==> src/rtl/mc_ram_1p_ctrl_pkg.sv <==
// mc_ram_1p_ctrl_pkg: shared widths and burst FSM encoding for the MC RAM controller.
package mc_ram_1p_ctrl_pkg;
   localparam int WORD_W = 20;
   localparam int ADDR_W = 8;
   typedef enum logic {IDLE = 1'b0, FILL = 1'b1} state_e;
endpackage

==> src/rtl/mc_rd_fifo2.sv <==
// mc_rd_fifo2: 2-entry synchronous FIFO buffering RAM read responses.
module mc_rd_fifo2
   import mc_ram_1p_ctrl_pkg::*;
#(
   parameter int W = WORD_W
) (
   input  logic         clk,
   input  logic         rstn,
   input  logic         push_i,
   input  logic [W-1:0] dat_i,
   input  logic         pop_i,
   output logic         val_o,
   output logic [W-1:0] dat_o,
   output logic [1:0]   cnt_o
);
   logic [W-1:0] mem_q [2];
   logic         wp_q, rp_q;
   logic [1:0]   cnt_q;
   logic         do_push, do_pop;
   assign do_pop  = pop_i & (cnt_q != 2'd0);
   assign do_push = push_i & ((cnt_q != 2'd2) | do_pop);
   assign val_o   = cnt_q != 2'd0;
   assign dat_o   = mem_q[rp_q];
   assign cnt_o   = cnt_q;
   always_ff @(posedge clk or negedge rstn) begin
      if (!rstn) begin
         mem_q[0] <= '0;
         mem_q[1] <= '0;
         wp_q     <= 1'b0;
         rp_q     <= 1'b0;
         cnt_q    <= 2'd0;
      end else begin
         if (do_push) begin
            mem_q[wp_q] <= dat_i;
            wp_q        <= ~wp_q;
         end
         if (do_pop) rp_q <= ~rp_q;
         cnt_q <= cnt_q + 2'(do_push) - 2'(do_pop);
      end
   end
endmodule

==> src/rtl/mc_ram_1p_ctrl.sv <==
// mc_ram_1p_ctrl: arbitrates a burst-write stream and a random-read stream onto one
// single-port SRAM, one access per cycle, with a 2-deep read response buffer.
module mc_ram_1p_ctrl
   import mc_ram_1p_ctrl_pkg::*;
#(
   parameter int Word_Width = WORD_W,
   parameter int Addr_Width = ADDR_W
) (
   input  logic                  clk,
   input  logic                  rstn,
   input  logic                  start_i,
   input  logic [Addr_Width-1:0] base_i,
   input  logic [Addr_Width:0]   len_i,
   output logic                  busy_o,
   output logic                  done_o,
   input  logic                  wr_val_i,
   input  logic [Word_Width-1:0] wr_dat_i,
   output logic                  wr_rdy_o,
   input  logic                  rd_req_i,
   input  logic [Addr_Width-1:0] rd_addr_i,
   output logic                  rd_ack_o,
   output logic                  rd_val_o,
   output logic [Word_Width-1:0] rd_dat_o,
   input  logic                  rd_rdy_i,
   output logic                  ram_cen_o,
   output logic                  ram_oen_o,
   output logic                  ram_wen_o,
   output logic [Addr_Width-1:0] ram_addr_o,
   output logic [Word_Width-1:0] ram_dat_o,
   input  logic [Word_Width-1:0] ram_dat_i
);
   state_e                state_q, state_d;
   logic [Addr_Width-1:0] waddr_q, waddr_d;
   logic [Addr_Width:0]   rem_q, rem_d;
   logic                  done_q, done_d, prio_q, prio_d, infl_q;
   logic                  wr_cand, rd_cand, wr_gnt, rd_gnt, credit, pop;
   logic [1:0]            cnt;
   // Credit counts buffered plus inflight reads, net of this cycle's pop.
   assign pop     = rd_val_o & rd_rdy_i;
   assign credit  = ({1'b0, cnt} + {2'b0, infl_q}) < (3'd2 + {2'b0, pop});
   assign wr_cand = (state_q == FILL) & wr_val_i;
   assign rd_cand = rd_req_i & credit;
   assign wr_gnt  = wr_cand & (~rd_cand | ~prio_q);
   assign rd_gnt  = rd_cand & (~wr_cand | prio_q);
   always_comb begin
      state_d = state_q;
      waddr_d = waddr_q;
      rem_d   = rem_q;
      done_d  = 1'b0;
      prio_d  = prio_q ^ (wr_cand & rd_cand);
      if (state_q == IDLE) begin
         if (start_i && len_i != '0) begin
            state_d = FILL;
            waddr_d = base_i;
            rem_d   = len_i;
         end
      end else if (wr_gnt) begin
         waddr_d = waddr_q + Addr_Width'(1);
         rem_d   = rem_q - (Addr_Width+1)'(1);
         if (rem_q == (Addr_Width+1)'(1)) begin
            state_d = IDLE;
            done_d  = 1'b1;
         end
      end
   end
   always_ff @(posedge clk or negedge rstn) begin
      if (!rstn) begin
         state_q <= IDLE;
         waddr_q <= '0;
         rem_q   <= '0;
         done_q  <= 1'b0;
         prio_q  <= 1'b0;
         infl_q  <= 1'b0;
      end else begin
         state_q <= state_d;
         waddr_q <= waddr_d;
         rem_q   <= rem_d;
         done_q  <= done_d;
         prio_q  <= prio_d;
         infl_q  <= rd_gnt;
      end
   end
   mc_rd_fifo2 #(.W(Word_Width)) u_fifo (
      .clk    (clk),
      .rstn   (rstn),
      .push_i (infl_q),
      .dat_i  (ram_dat_i),
      .pop_i  (pop),
      .val_o  (rd_val_o),
      .dat_o  (rd_dat_o),
      .cnt_o  (cnt)
   );
   // Outputs are masked by rstn so the pins sit at idle values while reset is held.
   assign busy_o     = state_q == FILL;
   assign done_o     = done_q;
   assign wr_rdy_o   = rstn & wr_gnt;
   assign rd_ack_o   = rstn & rd_gnt;
   assign ram_cen_o  = ~(rstn & (wr_gnt | rd_gnt));
   assign ram_wen_o  = ~(rstn & wr_gnt);
   assign ram_oen_o  = 1'b0;
   assign ram_addr_o = !rstn ? '0 : wr_gnt ? waddr_q : rd_addr_i;
   assign ram_dat_o  = rstn ? wr_dat_i : '0;
endmodule

==> config.mk <==
export PLATFORM = ihp-sg13g2
export DESIGN_NAME = mc_ram_1p_ctrl
export DESIGN_NICKNAME = d
export VERILOG_FILES = /design/src/rtl/mc_ram_1p_ctrl_pkg.sv /design/src/rtl/mc_rd_fifo2.sv /design/src/rtl/mc_ram_1p_ctrl.sv
export SDC_FILE = /design/constraint.sdc
export NUM_CORES = 1
export LEC_CHECK = 0
export BUFFER_PORTS_ARGS = -buffer_cell sg13g2_buf_2
export CORE_UTILIZATION = 40
export DETAILED_ROUTE_END_ITERATION = 10
export GPL_TIMING_DRIVEN = 0
export HOLD_SLACK_MARGIN = 0.03
export PLACE_DENSITY = 0.73
export SYNTH_ARGS = -nofsm -noshare
export SYNTH_HDL_FRONTEND = slang
export SYNTH_SLANG_ARGS = --single-unit
export TNS_END_PERCENT = 30
==> constraint.sdc <==
create_clock -name clk -period 3.09 [get_ports clk]
set_clock_uncertainty 0.1 [all_clocks]
set_input_delay 0.4635 -clock clk [delete_from_list [all_inputs] [get_ports clk]]
set_output_delay 0.4635 -clock clk [all_outputs]
set_load 0.005 [all_outputs]
==> ihp-sg13g2_excerpts/config.mk <==
# From ihp-sg13g2/config.mk (excerpt)
# A value set with ?= is a default, which the design's own settings replace.
export DONT_USE_CELLS += \
sg13g2_lgcp_1 \
sg13g2_sighold \
sg13g2_slgcp_1 \
sg13g2_dfrbp_2
export IO_PLACER_V ?= Metal2
export IO_PLACER_H ?= Metal3
export CORE_MARGIN ?= 17.5
export PLACE_DENSITY ?= 0.65
export MIN_ROUTING_LAYER    ?= Metal2
export MAX_ROUTING_LAYER    ?= Metal5
==> ihp-sg13g2_excerpts/tech.lef <==
# From ihp-sg13g2/lef/sg13g2_tech.lef (excerpt)
LAYER Metal2
  TYPE ROUTING ;
  DIRECTION VERTICAL ;
  PITCH 0.48 ;
  WIDTH 0.20 ;
END Metal2
LAYER Metal3
  TYPE ROUTING ;
  DIRECTION HORIZONTAL ;
  PITCH 0.42 ;
  WIDTH 0.20 ;
END Metal3
LAYER Metal4
  TYPE ROUTING ;
  DIRECTION VERTICAL ;
  PITCH 0.48 ;
  WIDTH 0.20 ;
END Metal4
LAYER Metal5
  TYPE ROUTING ;
  DIRECTION HORIZONTAL ;
  PITCH 0.42 ;
  WIDTH 0.20 ;
END Metal5
# From ihp-sg13g2/lef/sg13g2_stdcell.lef (excerpt)
SITE CoreSite
  CLASS CORE ;
  SIZE 0.48 BY 3.78 ;
END CoreSite
==> ihp-sg13g2_excerpts/setRC.tcl <==
# From ihp-sg13g2/setRC.tcl (excerpt)
# Resistance in kohm and capacitance in pF, per um of wire. Final timing uses extracted values instead.
set_layer_rc -layer Metal2 -resistance 2.53519E-03 -capacitance 1.69121E-04
set_layer_rc -layer Metal3 -resistance 1.54329E-03 -capacitance 1.82832E-04
set_layer_rc -layer Metal4 -resistance 6.31424E-04 -capacitance 1.66454E-04
set_layer_rc -layer Metal5 -resistance 6.84051E-04 -capacitance 8.57431E-05
set_wire_rc -signal -resistance 2.07259E-03 -capacitance 1.73072E-04
set_wire_rc -clock -resistance 2.48603E-03 -capacitance 1.44812E-04
==> ihp-sg13g2_excerpts/cells.lib <==
/* Parts of the Liberty data used for synthesis and timing (excerpt, values as in the source).
   Cells: for some kinds of gate, the type with the most instances after synthesis (run 1). Some
   cells of the worst setup path after synthesis (run 1) are included. Delay tables are given for
   some arcs of that path, cut to the rows and columns near its slews and loads. Where several
   tables fit an arc's edges, the slowest sets its delay; tables that set no delay on this path are
   left out. Further tables are examples, with their first few index points only. Other cells,
   attributes and tables are omitted. */
/* ihp-sg13g2/lib/sg13g2_stdcell_typ_1p20V_25C.lib */
library (sg13g2_stdcell_typ_1p20V_25C) {
  delay_model : table_lookup;
  capacitive_load_unit (1,pf);
  leakage_power_unit : "1pW";
  time_unit : "1ns";
  voltage_unit : "1V";
  nom_temperature : 25;
  nom_voltage : 1.2;
  operating_conditions (sg13g2_stdcell_typ_1p20V_25C) {
    process : 1;
    temperature : 25;
    voltage : 1.2;
  }
  lu_table_template (TIMING_DELAY_7x7ds1) {
    variable_1 : input_net_transition;
    variable_2 : total_output_net_capacitance;
  }
  power_lut_template (passive_POWER_7x1ds1) {
    variable_1 : input_transition_time;
  }
  cell (sg13g2_and2_1) {
    area : 9.072;
    cell_leakage_power : 137.61;
    pin (X) {
      direction : "output";
      function : "(A*B)";
      timing () {
        related_pin : "B";
        timing_sense : positive_unate;
        timing_type : combinational;
        cell_fall (TIMING_DELAY_7x7ds1) {
          index_1 ("0.0186, 0.0966, 0.174");
          index_2 ("0.001, 0.0234");
          values ( \
            "0.0614448, 0.117965", \
            "0.0973659, 0.155017", \
            "0.120862, 0.179861" \
          );
        }
      }
    }
    pin (A) {
      direction : "input";
      capacitance : 0.00254256;
    }
    pin (B) {
      direction : "input";
      capacitance : 0.00253612;
    }
  }
  cell (sg13g2_buf_2) {
    area : 9.072;
    pin (X) {
      direction : "output";
      function : "A";
      timing () {
        related_pin : "A";
        timing_sense : positive_unate;
        timing_type : combinational;
        cell_rise (TIMING_DELAY_7x7ds1) {
          index_1 ("0.0186, 0.0966");
          index_2 ("0.001, 0.0468");
          values ( \
            "0.0560683, 0.126202", \
            "0.0935084, 0.164723" \
          );
        }
      }
    }
    pin (A) {
      direction : "input";
      capacitance : 0.00261926;
    }
  }
  cell (sg13g2_buf_8) {
    area : 23.5872;
    pin (X) {
      direction : "output";
      function : "A";
      timing () {
        related_pin : "A";
        timing_sense : positive_unate;
        timing_type : combinational;
        cell_rise (TIMING_DELAY_7x7ds1) {
          index_1 ("0.0186, 0.0966, 0.174");
          index_2 ("0.001, 0.1872, 0.312");
          values ( \
            "0.0558704, 0.128711, 0.172578", \
            "0.0936785, 0.167695, 0.211413", \
            "0.118276, 0.194256, 0.23788" \
          );
        }
      }
    }
    pin (A) {
      direction : "input";
      capacitance : 0.00856578;
    }
  }
  cell (sg13g2_dfrbpq_1) {
    area : 48.9888;
    cell_leakage_power : 510.516;
    pin (Q) {
      direction : "output";
      function : "IQ";
    }
    pin (CLK) {
      direction : "input";
      capacitance : 0.00276968;
      internal_power () {
        rise_power (passive_POWER_7x1ds1) {
          index_1 ("0.0186, 0.0966");
          values ( \
            "0.0110468, 0.0106605" \
          );
        }
      }
    }
    pin (D) {
      direction : "input";
      capacitance : 0.00141962;
    }
    pin (RESET_B) {
      direction : "input";
      capacitance : 0.00508666;
    }
    ff (IQ,IQN) {
      clear : "RESET_B'";
      clocked_on : "CLK";
      next_state : "D";
    }
  }
  cell (sg13g2_mux2_1) {
    area : 18.144;
    cell_leakage_power : 246.339;
    pin (X) {
      direction : "output";
      function : "(!S*A0)+(S*A1)";
      timing () {
        related_pin : "S";
        timing_sense : negative_unate;
        timing_type : combinational;
        when : "(A0 * !A1)";
        cell_fall (TIMING_DELAY_7x7ds1) {
          index_1 ("0.0186, 0.0966");
          index_2 ("0.001, 0.0234");
          values ( \
            "0.138607, 0.204684", \
            "0.171992, 0.237997" \
          );
        }
      }
    }
    pin (A0) {
      direction : "input";
      capacitance : 0.00278055;
    }
    pin (A1) {
      direction : "input";
      capacitance : 0.00288461;
    }
    pin (S) {
      direction : "input";
      capacitance : 0.00505031;
    }
  }
  cell (sg13g2_nand2b_1) {
    area : 9.072;
    pin (Y) {
      direction : "output";
      function : "!(!A_N*B)";
      timing () {
        related_pin : "A_N";
        timing_sense : positive_unate;
        timing_type : combinational;
        cell_rise (TIMING_DELAY_7x7ds1) {
          index_1 ("0.0186, 0.0966, 0.174");
          index_2 ("0.001, 0.0234, 0.039");
          values ( \
            "0.0520899, 0.117563, 0.161084", \
            "0.0854411, 0.151485, 0.195193", \
            "0.106475, 0.173123, 0.216762" \
          );
        }
      }
    }
    pin (A_N) {
      direction : "input";
      capacitance : 0.00224218;
    }
    pin (B) {
      direction : "input";
      capacitance : 0.00302537;
    }
  }
  cell (sg13g2_nand4_1) {
    area : 10.8864;
    pin (Y) {
      direction : "output";
      function : "!(A*B*C*D)";
      timing () {
        related_pin : "D";
        timing_sense : negative_unate;
        timing_type : combinational;
        cell_fall (TIMING_DELAY_7x7ds1) {
          index_1 ("0.0186, 0.0966");
          index_2 ("0.001, 0.0234");
          values ( \
            "0.0829563, 0.26089", \
            "0.108794, 0.289985" \
          );
        }
      }
    }
    pin (A) {
      direction : "input";
      capacitance : 0.00287103;
    }
    pin (B) {
      direction : "input";
      capacitance : 0.00301034;
    }
    pin (C) {
      direction : "input";
      capacitance : 0.00302907;
    }
    pin (D) {
      direction : "input";
      capacitance : 0.00299934;
    }
  }
}
; ---- Use of the excerpt's cells after synthesis (run 1)
[synth_cell_usage]
columns = cell, n, total_area_um2
row1 = mux2_1, 69, 1251.9
row2 = dfrbpq_1, 65, 3184.3
row3 = and2_1, 35, 317.5
row4 = nand4_1, 8, 87.1
row5 = buf_2, 6, 54.4
row6 = buf_8, 4, 94.3
row7 = nand2b_1, 4, 36.3
row8 = types not in the excerpt (27), 143, 1351.5
row9 = all cells, 334, 6377.4

; ---- Cell delays on the worst setup path before layout (run 1)
; No wires, ideal clock.
[synth_launch]
path_type = input to output
port_arrival_ns = 0.4635
[synth_path_arcs]
columns = cell, pins, edge_in_out, input_transition_ns, fanout, output_load_pF, arc_delay_ns, t_out_ns
row1 = nand2b_1, A_N -> Y, rise -> rise, 0.0000, 3, 0.0088, 0.0669, 0.5304
row2 = nand4_1, D -> Y, rise -> fall, 0.0556, 2, 0.0053, 0.1299, 0.6603
row3 = nand4_1, D -> Y, fall -> rise, 0.1022, 1, 0.0027, 0.0748, 0.7351
row4 = buf_2, A -> X, rise -> rise, 0.0511, 5, 0.0253, 0.1091, 0.8442
row5 = buf_8, A -> X, rise -> rise, 0.0630, 10, 0.0448, 0.0947, 0.9389
row6 = mux2_1, S -> X, rise -> fall, 0.0373, 1, 0.0025, 0.1510, 1.0899
row7 = and2_1, B -> X, fall -> fall, 0.0349, 1, 0.0050, 0.0791, 1.1690
[synth_path_end]
arrival_ns = 1.1690
t_required_ns = 2.5265
slack_ns = 1.3575

==> metrics.txt, run 1 <==
# TYPE chip_impl_metric gauge
chip_impl_info{name="status",value="finished with violations"} 1
chip_impl_info{name="violated_checks",value="fanout limit"} 1
chip_impl_metric{name="max_freq",unit="GHz"} 0.413
chip_impl_metric{name="pin_count",unit=""} 127
chip_impl_metric{name="clk_pin_slew_worst_paths",unit="ns"} 0.03
chip_impl_metric{name="floorplan.initialDensity",unit="%"} 40.7
chip_impl_info{name="critical-path-top-cell-by-count",value="buf_1"} 1
chip_impl_metric{name="hold_ws",unit="ns"} 0.198
chip_impl_metric{name="cts_htree_levels",unit=""} 4
chip_impl_info{name="timing.critical_path.to",value="ram_wen_o"} 1
chip_impl_metric{name="rows",unit=""} 33
chip_impl_metric{name="tapCellCount",unit=""} 0
chip_impl_info{name="critical_path.endpoint_type",value="output pin"} 1
chip_impl_metric{name="dp_hpwl",unit="um"} 11700
chip_impl_info{name="reg2reg_to",value="rem_q[1]"} 1
chip_impl_metric{name="synth.lib_cells_used.distinct",unit=""} 34
chip_impl_metric{name="final-hold-violation-count",unit=""} 0
chip_impl_metric{name="power.density_cell_area",unit="mW/mm^2"} 429
chip_impl_metric{name="cts_made_buffers",unit=""} 17
chip_impl_metric{name="worst_path_largest_cell_delay",unit="ns"} 0.21
chip_impl_metric{name="fp.dieArea",unit="sq mm"} 0.0260
chip_impl_metric{name="num-nets-final",unit=""} 579
chip_impl_metric{name="fill_cells",unit=""} 890
chip_impl_metric{name="synthesis.area_per_instance",unit="sq um"} 19.1
chip_impl_metric{name="global_route_wire_length_before_repair",unit="um"} 22200
chip_impl_metric{name="cts_max_path_buffers",unit=""} 2
chip_impl_info{name="rsz0062_at_grt",value="false"} 1
chip_impl_metric{name="static-leakage-power",unit="nW"} 523
chip_impl_metric{name="drt-initial-drc-count",unit=""} 165
chip_impl_metric{name="drt-pass1-iter-count",unit=""} 4
chip_impl_metric{name="irDropWorstVdd",unit="uV"} 10000
chip_impl_metric{name="synth_sequential_area_ratio",unit="%"} 49.9
chip_impl_info{name="path_class",value="reg -> out"} 1
chip_impl_info{name="tritoncts",value="built"} 1
chip_impl_metric{name="detail_route.drc_violations",unit=""} 0
chip_impl_metric{name="total_number_of_vias",unit=""} 3121
chip_impl_metric{name="crit_arrival",unit="ns"} 1.86
chip_impl_metric{name="grt_pass1_vias",unit=""} 3304
chip_impl_metric{name="timing.max_cap.violations",unit=""} 0
chip_impl_metric{name="syn_area",unit="sq mm"} 0.00638
chip_impl_metric{name="detail_route.wl_per_cell",unit="um"} 27.8
chip_impl_metric{name="core_outline_area",unit="sq mm"} 0.0157
chip_impl_metric{name="drv_slew",unit=""} 0
chip_impl_metric{name="critical_path_buf_inv_count",unit=""} 8
chip_impl_metric{name="final_period_minus_worst_setup_slack",unit="ns"} 2.42
chip_impl_metric{name="crit_path_max_fanout",unit=""} 8
chip_impl_metric{name="preCtsSetupSlack",unit="ns"} 0.765
chip_impl_info{name="critical_path.cell_chain",value="buf_2, buf_1, and4_1, buf_4, buf_1, buf_8, buf_1, and2_1, inv_1, buf_2"} 1
chip_impl_metric{name="cts_hold_repair.buffers",unit=""} 0
chip_impl_info{name="worst_setup_path_start_kind",value="register"} 1
chip_impl_metric{name="fanout_violations",unit=""} 1
chip_impl_metric{name="die_w",unit="um"} 161
chip_impl_metric{name="synthesis.yosys.warnings",unit=""} 1
chip_impl_metric{name="cts_setup_buffers",unit=""} 0
chip_impl_metric{name="ctsResizeCount",unit=""} 0
chip_impl_metric{name="drive_above_1_share",unit="%"} 30.5
chip_impl_metric{name="layout_setup_ws",unit="ns"} 0.670
chip_impl_metric{name="timing.final.setup_violations",unit=""} 0
chip_impl_metric{name="cts.sinks",unit=""} 65
chip_impl_metric{name="mappedNetlistNets",unit=""} 405
chip_impl_metric{name="drt.antenna.violating_nets",unit=""} 0
chip_impl_metric{name="crit_cells",unit=""} 10
chip_impl_info{name="critical-path-top-delay-family",value="buffers and inverters"} 1
chip_impl_info{name="clock_tree.root_cell",value="buf_4"} 1
chip_impl_metric{name="grt_overflow_total",unit=""} 0
chip_impl_metric{name="gp_routability_congestion",unit=""} 0.520
chip_impl_metric{name="vias_per_cell",unit=""} 5.99
chip_impl_metric{name="grt_antenna_before_repair",unit=""} 0
chip_impl_info{name="r2r_start",value="busy_o"} 1
chip_impl_metric{name="area.sequential",unit="sq mm"} 0.00318
chip_impl_info{name="worstHoldPathType",value="reg -> reg"} 1
chip_impl_metric{name="period_share",unit="%"} 78.3
chip_impl_metric{name="max_slew_margin",unit="%"} 89.2
chip_impl_metric{name="total_power",unit="mW"} 3.52
chip_impl_metric{name="drt-total-wl",unit="um"} 14500
chip_impl_metric{name="final.setup.tns",unit="ns"} 0
chip_impl_metric{name="grt.total_usage",unit="%"} 7.60
chip_impl_metric{name="postSynthCellCount",unit=""} 334
chip_impl_metric{name="reg2regPathDepth",unit=""} 10
chip_impl_metric{name="insertedDiodeCount",unit=""} 0
chip_impl_info{name="setup.worst_path.start",value="busy_o"} 1
chip_impl_metric{name="grt_max_degree",unit=""} 17
chip_impl_metric{name="max_slew.worst_pin.slew",unit="ns"} 0.271
chip_impl_metric{name="area_delta_synth_final",unit="%"} 28.6
chip_impl_metric{name="multi_input_area",unit="sq mm"} 0.00281
chip_impl_metric{name="internal_reg_to_reg_setup_slack",unit="ns"} 1.30
chip_impl_info{name="cp_slowest_cell",value="buf_1"} 1
chip_impl_metric{name="clock_latency",unit="ns"} 0.34
chip_impl_metric{name="io_buffer_count",unit=""} 125
chip_impl_metric{name="die-height",unit="um"} 161
chip_impl_metric{name="worst-endpoint-required",unit="ns"} 2.53
chip_impl_metric{name="synth.ff_latch_count",unit=""} 65
[sequential cells by signal, indices dropped and copies added, names as in the netlist]
register / flops
u_fifo.mem_q: 40
u_fifo.wp_q: 1
waddr_q: 8
rem_q: 9
busy_o: 1
infl_q: 1
u_fifo.rp_q: 1
done_o: 1
u_fifo.cnt_o: 2
prio_q: 1
[cell usage after synthesis, drive strengths merged]
library cell  count  area (sq um)
or4               1          14.5
xnor2             2          29.0
nor2b             1          9.07
nor2             15           109
dfrbpq           65          3180
inv              18          98.0
nand4             8          87.1
a21o              2          25.4
and3              3          38.1
nand3            11          99.8
mux2             69          1250
and2             35           318
nor3             10          90.7
buf              20           274
tielo             1          7.26
nand3b            3          38.1
or2               2          18.1
a21oi             9          81.6
nor4              5          65.3
and4              2          29.0
or3               2          25.4
nand2            15           116
nand2b            5          50.8
xor2              1          14.5
a22oi             7          75.9
a221oi            5          72.6
o21ai            17           154
[how the worst min path moves through the flow]
| stage | from | end | cells after the start |
|---|---|---|---|
| after global routing | ram_dat_i[6] | u_fifo.mem_q[26] | 2 |
| after CTS | u_fifo.wp_q | u_fifo.wp_q | 1 |
| after floorplan | u_fifo.wp_q | u_fifo.wp_q | 1 |
| after detailed placement | u_fifo.wp_q | u_fifo.wp_q | 1 |
| after global placement | u_fifo.wp_q | u_fifo.wp_q | 1 |
| final | u_fifo.wp_q | u_fifo.wp_q | 1 |
[through the flow]
stage	util, %	cells	cell area, sq um
CTS	52.3	521	8200
detailed placement	49.3	489	7730
global placement	47.9	459	7510
finish	52.3	521	8200
global route	52.3	521	8200
floorplan	-	334	6380
[final cells by class]
class / instances / share of cell area, %
multi-input combinational: 230 / 34.3
inverter: 18 / 1.19
sequential: 65 / 38.8
buffer: 20 / 3.34
timing repair buffer: 155 / 16.5
clock buffer: 17 / 4.78
tie: 1 / 0.0885
clock inverter: 15 / 0.995
[layer usage]
layer	part of all wire, %	track usage [%]	routed length (um)
Metal2	54	19.9	7860
Metal3	43	11.5	6210
Metal4	3.0	0	431
Metal5	0	0	0
[kinds of logic after synthesis]
group           synth area share (%)
simple gates                    17.4
mux                             19.6
flops                           49.9
compound gates                  6.43
buf+inv                         5.83
xor+xnor                       0.683
other cells                    0.114
[cell usage in the layout, fill, tap and decap left out, drive strengths merged]
cell    instances
nand3b          3
nor2b           1
or4             1
xnor2           2
a21oi           9
nand2b          5
a22oi           7
and4            2
nand2          15
and3            3
buf           192
nor4            5
nor2           15
mux2           69
or2             2
o21ai          17
xor2            1
or3             2
nand4           8
a21o            2
inv            33
nor3           10
and2           35
nand3          11
dfrbpq         65
a221oi          5
tielo           1
[where the power goes]
group	switching [mW]	internal, mW
Clock	0.256	0.405
Sequential	0.157	1.64
Combinational	0.422	0.642
(Power assumes the default switching activity.)
==> run 2, diff against run 1 <==
Settings changed: ABC_AREA from default to 1, PLACE_DENSITY 0.73 to 0.76.
Clock period 3.09 ns to 2.05 ns, I/O delays scaled along.
==> metrics.txt, run 2 <==
# TYPE chip_impl_metric gauge
chip_impl_info{name="worst_setup_path_start_kind",value="register"} 1
chip_impl_metric{name="max_freq",unit="GHz"} 0.529
chip_impl_metric{name="max_slew_margin",unit="%"} 89.6
chip_impl_metric{name="syn_area",unit="sq mm"} 0.00642
chip_impl_metric{name="total_power",unit="mW"} 5.34
chip_impl_metric{name="drt-total-wl",unit="um"} 15200
chip_impl_info{name="critical_path.endpoint_type",value="output pin"} 1
chip_impl_info{name="synth.area.top_cells",value="dfrbpq_1, nand2_1, o21ai_1, inv_1, mux2_1"} 1
chip_impl_info{name="largest_reg_by_ff_count",value="u_fifo.mem_q"} 1
chip_impl_metric{name="drv_slew",unit=""} 0
chip_impl_metric{name="insertedDiodeCount",unit=""} 0
chip_impl_metric{name="synth_sequential_area_ratio",unit="%"} 49.6
chip_impl_metric{name="rows",unit=""} 33
chip_impl_metric{name="power.density_cell_area",unit="mW/mm^2"} 643
chip_impl_metric{name="cts_max_path_buffers",unit=""} 2
chip_impl_metric{name="gp_routability_congestion",unit=""} 0.521
chip_impl_info{name="synth_top_area_cell",value="dfrbpq_1"} 1
chip_impl_metric{name="final_period_minus_worst_setup_slack",unit="ns"} 1.89
chip_impl_metric{name="postSynthCellCount",unit=""} 451
chip_impl_metric{name="design_area",unit="sq mm"} 0.00830
chip_impl_metric{name="dp_hpwl",unit="um"} 12300
chip_impl_metric{name="fp.dieArea",unit="sq mm"} 0.0261
chip_impl_metric{name="grt.total_usage",unit="%"} 7.90
chip_impl_metric{name="fanout_violations",unit=""} 1
chip_impl_metric{name="drt-initial-drc-count",unit=""} 158
chip_impl_metric{name="total_number_of_vias",unit=""} 3461
chip_impl_metric{name="cts.sinks",unit=""} 65
chip_impl_metric{name="reg2regPathDepth",unit=""} 11
chip_impl_metric{name="synth.lib_cells_used.distinct",unit=""} 27
chip_impl_metric{name="floorplan.initialDensity",unit="%"} 40.8
chip_impl_metric{name="irDropWorstVdd",unit="uV"} 10800
chip_impl_metric{name="detail_route.drc_violations",unit=""} 0
chip_impl_metric{name="synthesis.area_per_instance",unit="sq um"} 14.2
chip_impl_metric{name="grt_pass1_vias",unit=""} 3538
chip_impl_metric{name="cts_made_buffers",unit=""} 17
chip_impl_metric{name="core_outline_area",unit="sq mm"} 0.0157
chip_impl_info{name="largest_registers",value="u_fifo.mem_q (40), rem_q (9), waddr_q (8)"} 1
chip_impl_metric{name="routed-wl-metal4",unit="um"} 233
chip_impl_info{name="most-common-layout-cells",value="buf_2, nand2_1, inv_1"} 1
chip_impl_metric{name="mappedNetlistNets",unit=""} 522
chip_impl_metric{name="metal2Wirelength",unit="um"} 8850
chip_impl_metric{name="clk_pin_slew_worst_paths",unit="ns"} 0.03
chip_impl_metric{name="final-hold-violation-count",unit=""} 0
chip_impl_info{name="worstHoldPathType",value="in -> reg"} 1
chip_impl_metric{name="synth.ff_latch_count",unit=""} 65
chip_impl_metric{name="crit_path_max_fanout",unit=""} 8
chip_impl_metric{name="largest_register_ff_count",unit=""} 40
chip_impl_metric{name="die-height",unit="um"} 162
chip_impl_metric{name="drt.antenna.violating_nets",unit=""} 0
chip_impl_metric{name="global_route_wire_length_before_repair",unit="um"} 23400
chip_impl_metric{name="grt_max_degree",unit=""} 17
chip_impl_metric{name="crit_arrival",unit="ns"} 1.48
chip_impl_metric{name="netlist.area_leader.share",unit="%"} 49.6
chip_impl_metric{name="max_slew.worst_pin.slew",unit="ns"} 0.260
chip_impl_metric{name="timing.final.setup_violations",unit=""} 0
chip_impl_metric{name="timing.max_cap.violations",unit=""} 0
chip_impl_info{name="synth.most_common_cell",value="nand2_1"} 1
chip_impl_metric{name="holdPathStages",unit=""} 3
chip_impl_info{name="synth.cells.most_frequent",value="nand2_1, inv_1, o21ai_1, dfrbpq_1, nor2_1"} 1
chip_impl_metric{name="io_buffer_count",unit=""} 125
chip_impl_metric{name="synthesis.yosys.warnings",unit=""} 1
chip_impl_metric{name="dp.cells",unit=""} 610
chip_impl_metric{name="pin_count",unit=""} 127
chip_impl_metric{name="final.setup.tns",unit="ns"} 0
chip_impl_info{name="final_common_cell",value="buf_2"} 1
chip_impl_metric{name="static-leakage-power",unit="nW"} 510
chip_impl_info{name="tritoncts",value="built"} 1
chip_impl_metric{name="standard_cell_area_after_detailed_placement",unit="sq mm"} 0.00780
chip_impl_metric{name="num-nets-final",unit=""} 701
chip_impl_metric{name="final_core_utilization",unit="%"} 52.7
chip_impl_metric{name="area_delta_synth_final",unit="%"} 29.2
chip_impl_metric{name="tapCellCount",unit=""} 0
chip_impl_metric{name="period_share",unit="%"} 92.2
chip_impl_metric{name="wl_metal3",unit="um"} 6110
chip_impl_metric{name="clock_latency",unit="ns"} 0.33
chip_impl_metric{name="drive_above_1_share",unit="%"} 24.3
chip_impl_metric{name="detail_route.wl_per_cell",unit="um"} 23.6
chip_impl_info{name="ys.flop_type",value="dfrbpq_1"} 1
chip_impl_info{name="clock_tree.root_cell",value="buf_4"} 1
chip_impl_metric{name="die_w",unit="um"} 162
chip_impl_metric{name="cts_htree_levels",unit=""} 4
chip_impl_info{name="status",value="finished with violations"} 1
chip_impl_metric{name="vias_per_cell",unit=""} 5.38
chip_impl_metric{name="grt_overflow_total",unit=""} 0
chip_impl_metric{name="grt_antenna_before_repair",unit=""} 0
chip_impl_info{name="violated_checks",value="fanout limit"} 1
chip_impl_metric{name="drt-pass1-iter-count",unit=""} 4
chip_impl_metric{name="layoutNonFillerInstCount",unit=""} 643
chip_impl_metric{name="internal_reg_to_reg_setup_slack",unit="ns"} 0.43
chip_impl_info{name="path_class",value="reg -> out"} 1
chip_impl_metric{name="worst-endpoint-required",unit="ns"} 1.64
## run 2: changes by cell type in the layout (fill, tap and decap cells not counted), sizes merged, moves of 28 or more
cell,before,now
nand2,15,104
mux2,69,20
nor2,15,43
and2,35,1
o21ai,17,66
inv,33,84
## run 2: area by class of cell
cell class,count,area (sq um)
fillers,927,7450
flip-flops and latches,65,3180
multi-input cells,295,2670
repair buffers,160,1400
clock buffers,17,392
inverters,69,383
plain buffers,21,180
clock inverters,15,81.6
tie cells,1,7.26
## run 2: worst max-delay path, cell delays in order, from the launching register on
cell and delay [ns]:
dfrbpq_1 0.22, nor2_2 0.07, nand2_1 0.06, nand2_2 0.05, nand3_1 0.15, nand2_2 0.07, nand2_2 0.08, buf_4 0.12
inv_4 0.04, buf_4 0.11, nor2_1 0.05, nor2_1 0.06, buf_2 0.09
## run 2: timing repair
| item | 4_1_cts | 5_1_grt |
|---|---|---|
| pin swaps | 0 | 2 |
| setup buffers | 0 | 1 |
| setup endpoints to repair | 8 | 24 |
| hold buffers | 0 | 0 |
| gates resized for setup | 1 | 4 |
## run 2: power breakdown
| group | total [mW] | internal (mW) | switching, mW |
|---|---|---|---|
| registers | 2.72 | 2.49 | 0.230 |
| logic | 1.62 | 0.784 | 0.839 |
| clock network | 0.996 | 0.609 | 0.386 |
## run 2: path summary, 6_finish.rpt
kind	startpoint	end
max	u_fifo.cnt_o[0]	ram_addr_o[3]
min	ram_dat_i[14]	u_fifo.mem_q[34]
max reg2reg	u_fifo.cnt_o[0]	waddr_q[4]
min reg2reg	u_fifo.mem_q[7]	u_fifo.mem_q[7]
max in group asynchronous	rstn	u_fifo.mem_q[6]
min in group asynchronous	rstn	waddr_q[2]
## run 2: metal layers
layer,part of all wire (%),up-vias,track usage [%]
Metal1,-,1848,-
Metal2,58,1566,21.3
Metal3,40,47,11.5
Metal4,1.5,0,0
Metal5,0,-,0
## run 2: logic make-up (layout without fill, tap and decap cells)
group / Yosys count / after routing / share of synthesized area [%]
flip-flops: 65 / 65 / 49.6
other: 1 / 1 / 0.113
buffers and inverters: 90 / 282 / 8.76
AND/OR/NAND/NOR: 185 / 185 / 22.4
XOR/XNOR: 8 / 8 / 1.81
AO/OA/AOI/OAI: 82 / 82 / 11.6
multiplexers: 20 / 20 / 5.65
## run 2: per-stage QoR
stage	setup WS [ns]	hold WS, ns
6_report	0.159	0.0706
5_1_grt	-0.000304	0.0413
4_1_cts	0.000631	0.0536
3_5_place_dp	0.0639	0.180
3_3_place_gp	-0.0552	0.177
2_1_floorplan	0.697	0.167
